--- src/rtl/adder_word_sequencer.sv ---
// rtl/adder_word_sequencer.sv - multi-word add/sub sequencer for a shared external 16-bit adder
// Two requesters arbitrated round-robin; one 16-bit slice per cycle, LSW first, carry registered.
module adder_word_sequencer #(
   parameter int WORDS = 4,
   localparam int W = 16 * WORDS,
   localparam int IW = (WORDS > 1) ? $clog2(WORDS) : 1
) (
   input  logic          clk,
   input  logic          rst,
   input  logic          req0_valid_i,
   output logic          req0_ready_o,
   input  logic          req0_sub_i,
   input  logic [W-1:0]  req0_a_i,
   input  logic [W-1:0]  req0_b_i,
   input  logic          req1_valid_i,
   output logic          req1_ready_o,
   input  logic          req1_sub_i,
   input  logic [W-1:0]  req1_a_i,
   input  logic [W-1:0]  req1_b_i,
   output logic [15:0]   add_a_o,
   output logic [15:0]   add_b_o,
   output logic          add_cin_o,
   input  logic [15:0]   add_sum_i,
   input  logic          add_cout_i,
   output logic          resp_valid_o,
   input  logic          resp_ready_i,
   output logic          resp_id_o,
   output logic [W-1:0]  resp_sum_o,
   output logic          resp_cout_o,
   output logic          resp_ovf_o
);

   typedef enum logic [1:0] {IDLE, ADD, DONE} state_t;

   state_t                   state_q, state_d;
   logic                     rr_q, rr_d;
   logic                     carry_q, carry_d;
   logic [IW-1:0]            idx_q, idx_d;
   logic [WORDS-1:0][15:0]   a_q, a_d;
   logic [WORDS-1:0][15:0]   b_q, b_d;
   logic                     sub_q, sub_d;
   logic [WORDS-1:0][15:0]   sum_q, sum_d;
   logic                     cout_q, cout_d;
   logic                     ovf_q, ovf_d;
   logic                     id_q, id_d;
   logic                     gnt0, gnt1;

   always_ff @(posedge clk or posedge rst) begin
      if (rst) begin
         state_q <= IDLE;
         rr_q    <= 1'b0;
         carry_q <= 1'b0;
         idx_q   <= '0;
         a_q     <= '0;
         b_q     <= '0;
         sub_q   <= 1'b0;
         sum_q   <= '0;
         cout_q  <= 1'b0;
         ovf_q   <= 1'b0;
         id_q    <= 1'b0;
      end else begin
         state_q <= state_d;
         rr_q    <= rr_d;
         carry_q <= carry_d;
         idx_q   <= idx_d;
         a_q     <= a_d;
         b_q     <= b_d;
         sub_q   <= sub_d;
         sum_q   <= sum_d;
         cout_q  <= cout_d;
         ovf_q   <= ovf_d;
         id_q    <= id_d;
      end
   end

   always_comb begin
      state_d      = state_q;
      rr_d         = rr_q;
      carry_d      = carry_q;
      idx_d        = idx_q;
      a_d          = a_q;
      b_d          = b_q;
      sub_d        = sub_q;
      sum_d        = sum_q;
      cout_d       = cout_q;
      ovf_d        = ovf_q;
      id_d         = id_q;
      req0_ready_o = 1'b0;
      req1_ready_o = 1'b0;
      add_a_o      = '0;
      add_b_o      = '0;
      add_cin_o    = 1'b0;
      // rr_q names the requester that wins when both are valid
      gnt0 = req0_valid_i && (!req1_valid_i || !rr_q);
      gnt1 = req1_valid_i && (!req0_valid_i || rr_q);

      unique case (state_q)
         IDLE: begin
            if (gnt0 || gnt1) begin
               req0_ready_o = gnt0;
               req1_ready_o = gnt1;
               a_d          = gnt1 ? req1_a_i : req0_a_i;
               b_d          = gnt1 ? req1_b_i : req0_b_i;
               sub_d        = gnt1 ? req1_sub_i : req0_sub_i;
               carry_d      = gnt1 ? req1_sub_i : req0_sub_i;
               idx_d        = '0;
               id_d         = gnt1;
               rr_d         = !gnt1;
               state_d      = ADD;
            end
         end
         ADD: begin
            add_a_o        = a_q[idx_q];
            add_b_o        = b_q[idx_q] ^ {16{sub_q}};
            add_cin_o      = carry_q;
            sum_d[idx_q]   = add_sum_i;
            carry_d        = add_cout_i;
            idx_d          = idx_q + IW'(1);
            if (idx_q == IW'(WORDS - 1)) begin
               cout_d  = add_cout_i;
               ovf_d   = (add_a_o[15] == add_b_o[15]) && (add_sum_i[15] != add_a_o[15]);
               state_d = DONE;
            end
         end
         DONE: begin
            if (resp_ready_i) state_d = IDLE;
         end
         default: state_d = IDLE;
      endcase
   end

   assign resp_valid_o = (state_q == DONE);
   assign resp_id_o    = id_q;
   assign resp_sum_o   = sum_q;
   assign resp_cout_o  = cout_q;
   assign resp_ovf_o   = ovf_q;

endmodule
--- config.mk ---
export PLATFORM = ihp-sg13g2
export DESIGN_NAME = adder_word_sequencer
export DESIGN_NICKNAME = d
export VERILOG_FILES = /design/src/rtl/adder_word_sequencer.sv
export SDC_FILE = /design/constraint.sdc
export NUM_CORES = 1
export LEC_CHECK = 0
export BUFFER_PORTS_ARGS = -buffer_cell sg13g2_buf_2
export CAP_MARGIN = 15
export CORE_MARGIN = 20
export CORE_UTILIZATION = 55
export CTS_CLUSTER_DIAMETER = 100
export DETAILED_ROUTE_END_ITERATION = 8
export PLACE_DENSITY = 0.88
export REMOVE_ABC_BUFFERS = 1
export SLEW_MARGIN = 20
export SYNTH_ARGS = -nofsm -noshare
export SYNTH_HDL_FRONTEND = slang
export SYNTH_SLANG_ARGS = --single-unit
--- constraint.sdc ---
create_clock -name clk -period 11.7 [get_ports clk]
set_clock_uncertainty 0.05 [all_clocks]
set_input_delay 1.17 -clock clk [delete_from_list [all_inputs] [get_ports clk]]
set_output_delay 1.17 -clock clk [all_outputs]
set_load 0.005 [all_outputs]
==> Word-level counts from Yosys, hierarchy flattened <==
Cells that the tools add are included.
{ "word_totals": {"in_bits": 280, "output_inout_bits": 103, "reg_bits": 202} }
{ "classes": {"bitwise_logic": 1, "addsub": 1, "n_lt_le_gt_ge": 2, "n_reduce_logical": 17, "muxes": 25, "eq_ne": 8} }
{ "ops": {"columns": ["cell", "count"], "rows": [
  ["$mux 64", 2],
  ["$mux 16", 5],
  ["$bmux 16 s2", 2],
  ["$bwmux 64", 1],
  ["$demux 16 s2", 1],
  ["$xor 16x16->16", 1],
  ["$mux 2", 4],
  ["$mux 1", 7],
  ["$pmux 2 s3", 1],
  ["$reduce_and 2->1", 3],
  ["$eq 2x2->1 const B", 2],
  ["$logic_and 1x1->1", 4],
  ["$logic_not 1->1", 4],
  ["$ne 2x2->1 const B", 2],
  ["$pmux 2 s2", 1],
  ["$logic_or 1x1->1", 3],
  ["$lt 2x3->1 const B", 1],
  ["$reduce_and 3->1", 1],
  ["$add 2x1->2 const B", 1],
  ["$eq 2x1->1 const B", 1],
  ["$ge 2x1->1 const B", 1],
  ["$logic_not 2->1", 1],
  ["$ne 2x1->1 const B", 1],
  ["$pmux 1 s2", 1],
  ["3 further kinds", 3]
]} }

==> Depth between registers and ports, before layout <==
Gate-level depths: netlist (run 1).
{ "logic_depth": {"depth_word": 6, "ltp_mapped": 10, "mapped_depth_nobuf": 5} }

==> Worst setup path before layout (run 1) <==
Ideal clock, no wire load.
{ "synth_timing": {"path_kind": "input to output", "startpoint": "input port req0_valid_i", "endpoint": "output port req1_ready_o", "path_buffers": 3, "path_slack_ps": 8830, "t_required_ps": 10480, "path_stages": 6, "t_arrival_ps": 1650, "cell_sequence": "inv_1 > o21ai_1 > buf_2 > nor3_2 > buf_4 > buf_1"} }
{ "synth_via": {"elab_chain_len": 6, "word_cells_on_any_way": 7} }
{ "synth_lines": {"columns": ["element", "line", "rtl"], "rows": [
  ["start: declaration", "10", "input logic req0_valid_i,"],
  ["$logic_not 1->1", "95", "gnt1 = req1_valid_i && (!req0_valid_i || rr_q);"],
  ["$logic_or 1x1->1", "95", null],
  ["$logic_and 1x1->1", "95", null],
  ["$logic_or 1x1->1", "99", "if (gnt0 || gnt1) begin"],
  ["$mux 1 *", "99", null],
  ["$mux 1 *", "97", "unique case (state_q)"],
  ["end: declaration", "16", "output logic req1_ready_o,"]
]} }
Mark *: on every way between the ends. The rest lies on a longest branch, timed or not.

==> Worst setup path after layout (run 1) <==
{ "layout_timing": {"startpoint": "register idx_q[0]", "endpoint": "output port add_b_o[9]"} }
{ "layout_via": {"elab_chain_len": 4} }
{ "layout_lines": {"columns": ["element", "line", "rtl"], "rows": [
  ["start: declaration", "38", "logic [IW-1:0] idx_q, idx_d;"],
  ["start signal: assignment", "65", "idx_q <= idx_d;"],
  ["$bmux 16 s2", "114", "add_b_o = b_q[idx_q] ^ {16{sub_q}};"],
  ["$mux 16 (implied by the code)", "114", null],
  ["$xor 16x16->16", "114", null],
  ["$mux 16", "97", null],
  ["end: declaration", "21", "output logic [15:0] add_b_o,"]
]} }
No other way between the ends. The select of a mux whose other input is x is not followed.

==> results.tsv, run 1 <==
metric	value	unit
outcome	finished, final reports clean	
via count	7785	
DR top layer	Metal4	
non-filler cells, final	1278	
Max-slew headroom	0.844	
ratio of cells with drive above 1 in the final layout	0.328	
Worst Setup SP	idx_q[0]	
clk slew on worst S/H paths	30	ps
Die X	219	um
vias per cell	6.09	
top cell type's share of synthesized area	0.560	
Post-Synthesis Cells	813	
# hold bufs at CTS	0	
synth top area cells	dfrbpq_1, mux2_1, mux4_1	
Crit Path Category	reg -> out	
RSZ-0062 raised after global routing	false	
fin nets	1557	
min-delay src	b_q[24]	
core region area	31100	um2
synthesized area per cell	21.7	um2
FP Rows	46	
Initial Util	0.568	
CP max-delay cell	buf_1	
worst hold-check path type	reg -> reg	
max incr delay on CP	370	ps
Max VDD drop	1.57	mV
post-layout min period	3340	ps
CP Capture Type	output pin	
Fin. Hold Viols	0	
# clock sinks	202	
Metal3 wire length	20600	um
critical path cell sequence	buf_1 -> buf_1 -> buf_1 -> mux4_1 -> xnor2_1 -> nor2_1 -> buf_2	
reg2reg start	rr_q	
Seq/Total Area, Yosys	0.560	
first-pass GRT wire length	64100	um
synthesis warning total	1	
Top FF cell, synth	dfrbpq_1	
crit-path max FO	7	
H-tree depth	2	
Max Freq	0.300	GHz
TritonRoute pass-1 iters	4	
leakage	734	nW
Final Max Tran Viols	0	
Yosys cell types	27	
max-fanout violation count	0	
Initial DRC Count	403	
Detailed Place HPWL	36200	um
drc violations	0	
Finish-stage setup viols	0	
Detail Route Antenna Nets	0	
Power Density	140	nW/um2
Inserted Clock Buffers	31	
Post-Route WL	43800	um
routability cong.	0.648	
clk buf depth	3	
well tap count	0	
num ports	383	
vias in the first global route	8237	
Metal4 Wirelength	1130	um
routed length on Metal2	22100	um
PortBufs	382	
worst path arrival time	2120	ps
hold slack	249	ps
#FFs+latches synth	202	
pre-CTS setup slack	8300	ps
most frequent cells after synthesis	dfrbpq_1, mux2_1, o21ai_1, inv_1, a22oi_1	
gr usage total	0.117	
ANT cells	0	
fin crit share	0.285	
crit start category	register	
Final WS setup	8360	ps
die area	48100	um2
Clk Latency, worst-skew pair	290	ps
largest net degree at the start of global routing	9	
maxcap violations	0	
Post-Route Setup TNS	0	ps
CTS tree	done	
Die Y	219	um
post-DR wirelength/cell	34.3	um
Mapped Area	17700	um2
clock root buffer	buf_8	
# placed instances	1244	
Area Overhead vs Synth	28.2	%
grt ovf	0	
Final Util	0.728	
CTS-repair resized insts	0	
Yosys top cell by area	dfrbpq_1	
Post-CTS Setup Bufs	0	
antenna violations before repair	0	
Worst Max-Slew Pin Slew	391	ps
CP most frequent cell	buf_1	
count leader, synth	dfrbpq_1	
critical path required time	10480	ps
through the flow:
| stage | cell area [um2] | total power [mW] |
|---|---|---|
| CTS | 22700 | 3.17 |
| finish | 22700 | 3.17 |
| floorplan | 16900 | 2.21 |
| global placement | 21200 | 2.54 |
| global route | 22700 | 3.30 |
| detailed placement | 21200 | 2.58 |
cells in the final DEF (no fill, tap or decap), drive strengths merged:
| cell type | Yosys | layout |
|---|---|---|
| nand3 | 1 | 1 |
| nor3 | 3 | 3 |
| a21o | 3 | 3 |
| mux2 | 143 | 143 |
| mux4 | 31 | 31 |
| a21oi | 3 | 3 |
| nand3b | 1 | 1 |
| buf | 66 | 531 |
| xnor2 | 16 | 16 |
| xor2 | 1 | 1 |
| and2 | 17 | 17 |
| dfrbpq | 202 | 202 |
| nand2 | 5 | 5 |
| or3 | 1 | 1 |
| a22oi | 92 | 92 |
| or2 | 2 | 2 |
| nor2 | 24 | 24 |
| nor2b | 1 | 1 |
| o21ai | 99 | 99 |
| nand2b | 5 | 5 |
| inv | 97 | 97 |
power by group:
part / total, mW / switching (mW) / internal (mW)
Combinational: 1.04 / 0.471 / 0.566
Sequential: 1.55 / 0.130 / 1.42
Clock: 0.582 / 0.193 / 0.389
Total: 3.17 / 0.794 / 2.37
worst paths after layout:
kind,to,slack (ps),depth (start not counted)
worst min-delay path,b_q[24],250,2
worst max-delay path,add_b_o[9],8360,7
worst min register to register,b_q[24],250,2
max in group asynchronous,b_q[54],9140,8
min in group asynchronous,resp_sum_o[61],1070,2
worst max register to register,a_q[63],9380,9
state kept, by name (all words and copies together) (netlist names):
name         flops
resp_ovf_o       1
resp_sum_o      64
sub_q            1
a_q             64
resp_id_o        1
b_q             64
carry_q          1
state_q          2
idx_q            2
rr_q             1
resp_cout_o      1
cells by family (layout without fill, tap and decap cells):
logic type	Yosys count	after routing	synth area share
flip-flops	202	202	0.560
AO/OA/AOI/OAI	197	197	0.111
multiplexers	174	174	0.214
buffers and inverters	163	628	0.0723
AND/OR/NAND/NOR	60	60	0.0289
XOR/XNOR	17	17	0.0140
critical path: cells and delay by family, from the launching register on:
family	cells	cell delay, ps
xor gates and xnor gates	1	110
buffers and inverters	4	1060
DFF	1	240
muxes	1	320
and+or+nand+nor	1	90
area by class of cell:
cell class                      count  area (um2)
Clock buffer                       34        1430
Fill cell                        1243        8480
Sequential cell                   202        9900
Timing Repair Buffer              497        4300
Inverter                           97         530
Multi-Input combinational cell    448        6500
per-layer routing:
layer | vias up | global-route usage
Metal3 | 196 | 0.197
Metal5 | - | 0
Metal2 | 3588 | 0.279
Metal4 | 0 | 0.000643
Metal1 | 4001 | -
Power figures use the tool's default switching activity.
==> run 2: changes to the inputs <==
Settings changed: CORE_UTILIZATION 55 to 46, PLACE_DENSITY 0.88 to 0.78.
Clock period 11.7 ns to 3 ns, I/O delays scaled along.
==> run 2 against run 1 <==
Net effect: worst setup slack got worse by 7400 ps; largest power group unchanged; sequential share of layout area increased by 0.063 points; routed wire length rose by 0.13%; design area down 0.14%; cell count shrank 0.39%; combinational power rose to 3.9 times the previous value; highest routed layer unchanged; critical endpoint is now req0_ready_o.
==> results.tsv, run 2 (same netlist as run 1, synthesis figures left out) <==
metric	value	unit	change
outcome	finished, final reports clean		unchanged
Die Y	236	um	was 219 um
gr usage total	0.101		was 0.117
post-DR wirelength/cell	34.5	um	was 34.3 um
fin nets	1552		was 1557
worst hold-check path type	in -> reg		was reg -> reg
vias per cell	5.97		was 6.09
final total power	12.3	mW	was 3.17 mW
commonest non-fill, non-tap cell in the layout	buf_2		unchanged
Post-CTS Setup Bufs	0		unchanged
crit-path max FO	8		was 7
maxcap violations	0		unchanged
Max-slew headroom	0.827		was 0.844
Initial Util	0.469		was 0.568
antenna violations before repair	0		unchanged
Fin. Hold Viols	0		unchanged
leakage	1120	nW	was 734 nW
Power Density	544	nW/um2	was 140 nW/um2
Clk Latency, worst-skew pair	300	ps	was 290 ps
PortBufs	382		unchanged
Detailed Place HPWL	35900	um	was 36200 um
CP max-delay cell	dfrbpq_1		was buf_1
CP Capture Type	output pin		unchanged
CTS-repair resized insts	0		unchanged
H-tree depth	2		unchanged
via count	7601		was 7785
Max Freq	0.480	GHz	
ratio of cells with drive above 1 in the final layout	0.331		was 0.328
Finish-stage setup viols	0		unchanged
fin crit share	0.694		
die area	55700	um2	was 48100 um2
largest net degree at the start of global routing	9		unchanged
Final Util	0.601		was 0.728
critical path required time	2650	ps	was 10480 ps
Die X	236	um	was 219 um
Final Max Tran Viols	0		unchanged
Post-Route WL	43900	um	was 43800 um
# hold bufs at CTS	0		unchanged
drc violations	0		unchanged
RSZ-0062 raised after global routing	false		unchanged
clk buf depth	3		unchanged
crit start category	register		unchanged
critical path cell sequence	nor2_1 -> nand3_1 -> inv_2 -> buf_1 -> buf_1 -> buf_1 -> buf_1 -> buf_2		was buf_1 -> buf_1 -> buf_1 -> mux4_1 -> xnor2_1 -> nor2_1 -> buf_2
Max VDD drop	7.10	mV	was 1.57 mV
clk slew on worst S/H paths	30	ps	about the same
well tap count	0		unchanged
Crit Path Category	reg -> out		unchanged
worst path arrival time	1730	ps	was 2120 ps
ANT cells	0		unchanged
vias in the first global route	8241		was 8237
pre-CTS setup slack	768	ps	was 8300 ps
max-fanout violation count	0		unchanged
post-layout min period	2080	ps	
core region area	37700	um2	was 31100 um2
hold slack	150	ps	was 249 ps
first-pass GRT wire length	63300	um	was 64100 um
commonest non-fill, non-tap cells in the layout	buf_2, dfrbpq_1, mux2_1, buf_1, o21ai_1		unchanged
Initial DRC Count	321		was 403
Worst Max-Slew Pin Slew	434	ps	was 391 ps
Inserted Clock Buffers	31		unchanged
grt ovf	0		unchanged
max incr delay on CP	250	ps	was 370 ps
Detail Route Antenna Nets	0		unchanged
Final WS setup	917	ps	was 8360 ps
CP most frequent cell	buf_1		unchanged
Area Overhead vs Synth	28.0	%	was 28.2%
# clock sinks	202		unchanged
routability cong.	0.632		was 0.648
TritonRoute pass-1 iters	4		unchanged
clock root buffer	buf_8		unchanged
FP Rows	51		was 46
CTS tree	done		unchanged
num ports	383		unchanged
run 2: area by class of cell:
type                            instances  area [um2]
Inverter                               97         530
Multi-Input combinational cell        448        6500
Clock buffer                           34        1430
Sequential cell                       202        9900
Timing Repair Buffer                  492        4270
Fill cell                            1831       15000
run 2: critical path: cells and delay by family, from the launching register on:
family / cells / cell delay (ps)
simple gates: 2 / 270
flops: 1 / 250
buf+inv: 6 / 910
run 2: per-layer routing:
layer | vias up | routed length [um] | global-route usage
Metal1 | 3996 | - | -
Metal5 | - | 0 | 0
Metal3 | 100 | 21500 | 0.179
Metal4 | 0 | 654 | 0
Metal2 | 3505 | 21700 | 0.230
run 2: worst paths after layout:
| check | cells past startpoint | startpoint | to | slack, ps |
|---|---|---|---|---|
| worst max register to register | 8 | rr_q | b_q[16] | 1030 |
| worst min-delay path | 3 | req1_b_i[62] | b_q[62] | 150 |
| min in group asynchronous | 3 | rst | resp_sum_o[28] | 500 |
| worst max-delay path | 8 | state_q[1] | req0_ready_o | 920 |
| max in group asynchronous | 5 | rst | a_q[53] | 1700 |
| worst min register to register | 2 | a_q[41] | a_q[41] | 250 |
run 2: power breakdown:
group | switching [mW] | total (mW) | internal (mW)
registers | 0.473 | 6.00 | 5.52
logic | 1.81 | 4.02 | 2.21
clock network | 0.775 | 2.29 | 1.52
total | 3.06 | 12.3 | 9.25
run 2: per-stage QoR:
step / area [um2] / TNS (ps) / cells
after floorplan: 16900 / -481680 / 747
after global placement: 21200 / 0 / 1239
after detailed placement: 21200 / 0 / 1239
after CTS: 22600 / 0 / 1273
after global routing: 22600 / 0 / 1273
final: 22600 / 0 / 1273
==> run 3: changes to the inputs <==
Clock period 3 ns to 1.8 ns, I/O delays scaled along.
==> run 3 against run 2 <==
Net effect: utilization rose by 0.87 points; via count up 2.1%; first-iteration DRC count grew 21%; non-clock buffer count up 21; register-to-register slack lost 710 ps; routed wire length is 1.8% higher; clock-buffer cell count did not move; cell count is 1.6% higher; total power grew 68%; sequential cell count unchanged; critical path type unchanged.
==> results.tsv, run 3 (same netlist as run 1, synthesis figures left out) <==
metric	value	unit	change
Finish-stage setup viols	0		unchanged
RSZ-0062 raised after global routing	false		unchanged
Worst Max-Slew Pin Slew	300	ps	was 434 ps
Reg2Reg Depth	8		unchanged
Inserted Clock Buffers	31		unchanged
Die Y	236	um	unchanged
TritonRoute pass-1 iters	4		unchanged
CTS-repair resized insts	0		unchanged
H-tree depth	2		unchanged
Die X	236	um	unchanged
die area	55700	um2	unchanged
fin crit share	0.926		
post-DR wirelength/cell	34.5	um	about the same
crit start category	register		unchanged
Initial DRC Count	387		was 321
Max-slew headroom	0.880		was 0.827
gr usage total	0.103		was 0.101
Post-Route WL	44700	um	was 43900 um
PortBufs	382		unchanged
worst hold-check path type	in -> reg		unchanged
largest net degree at the start of global routing	9		unchanged
fin nets	1573		was 1552
routability cong.	0.637		was 0.632
reg2reg start	state_q[0]		was rr_q
Layout fillers	1837		was 1831
core region area	37700	um2	unchanged
clk buf depth	3		unchanged
crit-path max FO	8		unchanged
antenna violations before repair	0		unchanged
max incr delay on CP	330	ps	was 250 ps
drc violations	0		unchanged
num ports	383		unchanged
Worst Setup SP	idx_q[1]		was state_q[1]
Crit Path Category	reg -> out		unchanged
pre-CTS setup slack	306	ps	was 768 ps
via count	7757		was 7601
well tap count	0		unchanged
CTS tree	done		unchanged
Detail Route Antenna Nets	0		unchanged
CP max-delay cell	dfrbpq_1		unchanged
worst path arrival time	1440	ps	was 1730 ps
Post-CTS Setup Bufs	0		unchanged
grt ovf	0		unchanged
Final Max Tran Viols	0		unchanged
Max VDD drop	11.6	mV	was 7.10 mV
critical path cell sequence	buf_1 -> buf_1 -> mux4_1 -> and2_1 -> buf_2		was nor2_1 -> nand3_1 -> inv_2 -> buf_1 -> buf_1 -> buf_1 -> buf_1 -> buf_2
# hold bufs at CTS	0		unchanged
min-delay src	req1_a_i[35]		was req1_b_i[62]
FP Rows	51		unchanged
vias in the first global route	8441		was 8241
Final WS setup	133	ps	was 917 ps
post-layout min period	1670	ps	
Fin. Hold Viols	0		unchanged
outcome	finished, final reports clean		unchanged
placed cell area	21500	um2	was 21200 um2
# clock sinks	202		unchanged
commonest non-fill, non-tap cell in the layout	buf_2		unchanged
Max Freq	0.600	GHz	
Clk Latency, worst-skew pair	290	ps	was 300 ps
maxcap violations	0		unchanged
Final Util	0.609		was 0.601
CP Capture Type	output pin		unchanged
max-fanout violation count	0		unchanged
Detailed Place HPWL	37100	um	was 35900 um
Hold Path Stages	3		unchanged
critical path required time	1570	ps	was 2650 ps
clk slew on worst S/H paths	30	ps	about the same
ratio of cells with drive above 1 in the final layout	0.346		was 0.331
Power Density	902	nW/um2	was 544 nW/um2
Area Overhead vs Synth	29.9	%	was 28.0%
CP most frequent cell	buf_1		unchanged
vias per cell	5.99		was 5.97
first-pass GRT wire length	64500	um	was 63300 um
final total power	20.7	mW	was 12.3 mW
ANT cells	0		unchanged
leakage	1110	nW	was 1120 nW
Initial Util	0.469		unchanged
clock root buffer	buf_8		unchanged
fin area	23000	um2	was 22600 um2
commonest non-fill, non-tap cells in the layout	buf_2, dfrbpq_1, mux2_1, buf_1, o21ai_1		unchanged
==> run 3: changes by cell type in the layout (fill, tap and decap cells not counted), sizes merged <==
cell / previous run / this run
buf: 526 / 547
==> run 3: final timing paths <==
kind / to / slack [ps]
worst max-delay path: add_a_o[11] / 130
worst min-delay path: a_q[35] / 30
worst max register to register: a_q[46] / 320
worst min register to register: a_q[57] / 250
min in group asynchronous: b_q[34] / 400
max in group asynchronous: a_q[22] / 910
==> run 3: layer usage <==
metal   vias up  track usage  share of wire  routed length, um
Metal5        -            0        0.00029                 13
Metal1     4049            -              -                  -
Metal4        2            0          0.015                651
Metal3      138        0.181           0.49              22100
Metal2     3568        0.234           0.49              21900
==> run 3: area by class of cell <==
cell class,instances,area [um2],area share
flip-flops and latches,202,9900,0.431
multi-input cells,448,6500,0.283
repair buffers,513,4600,0.200
clock buffers,34,1430,0.0625
inverters,97,530,0.0231
==> run 3: stage by stage <==
step | hold WS (ps) | cells | TNS [ps]
CTS | 9.48 | 1294 | 0
floorplan | 228 | 747 | -870830
global route | 6.16 | 1294 | 0
global placement | 238 | 1260 | 0
finish | 29.5 | 1294 | 0
detailed placement | 241 | 1260 | 0
==> run 3: critical path, delay by kind of cell (launching register included) <==
kind	cells	cell delay, ps
buf+inv	3	560
flops	1	330
mux	1	160
simple gates	1	100
==> run 3: power breakdown <==
part / internal (mW) / switching (mW) / total (mW)
Clock: 2.53 / 1.28 / 3.81
Combinational: 3.84 / 3.03 / 6.87
Sequential: 9.21 / 0.814 / 10.0
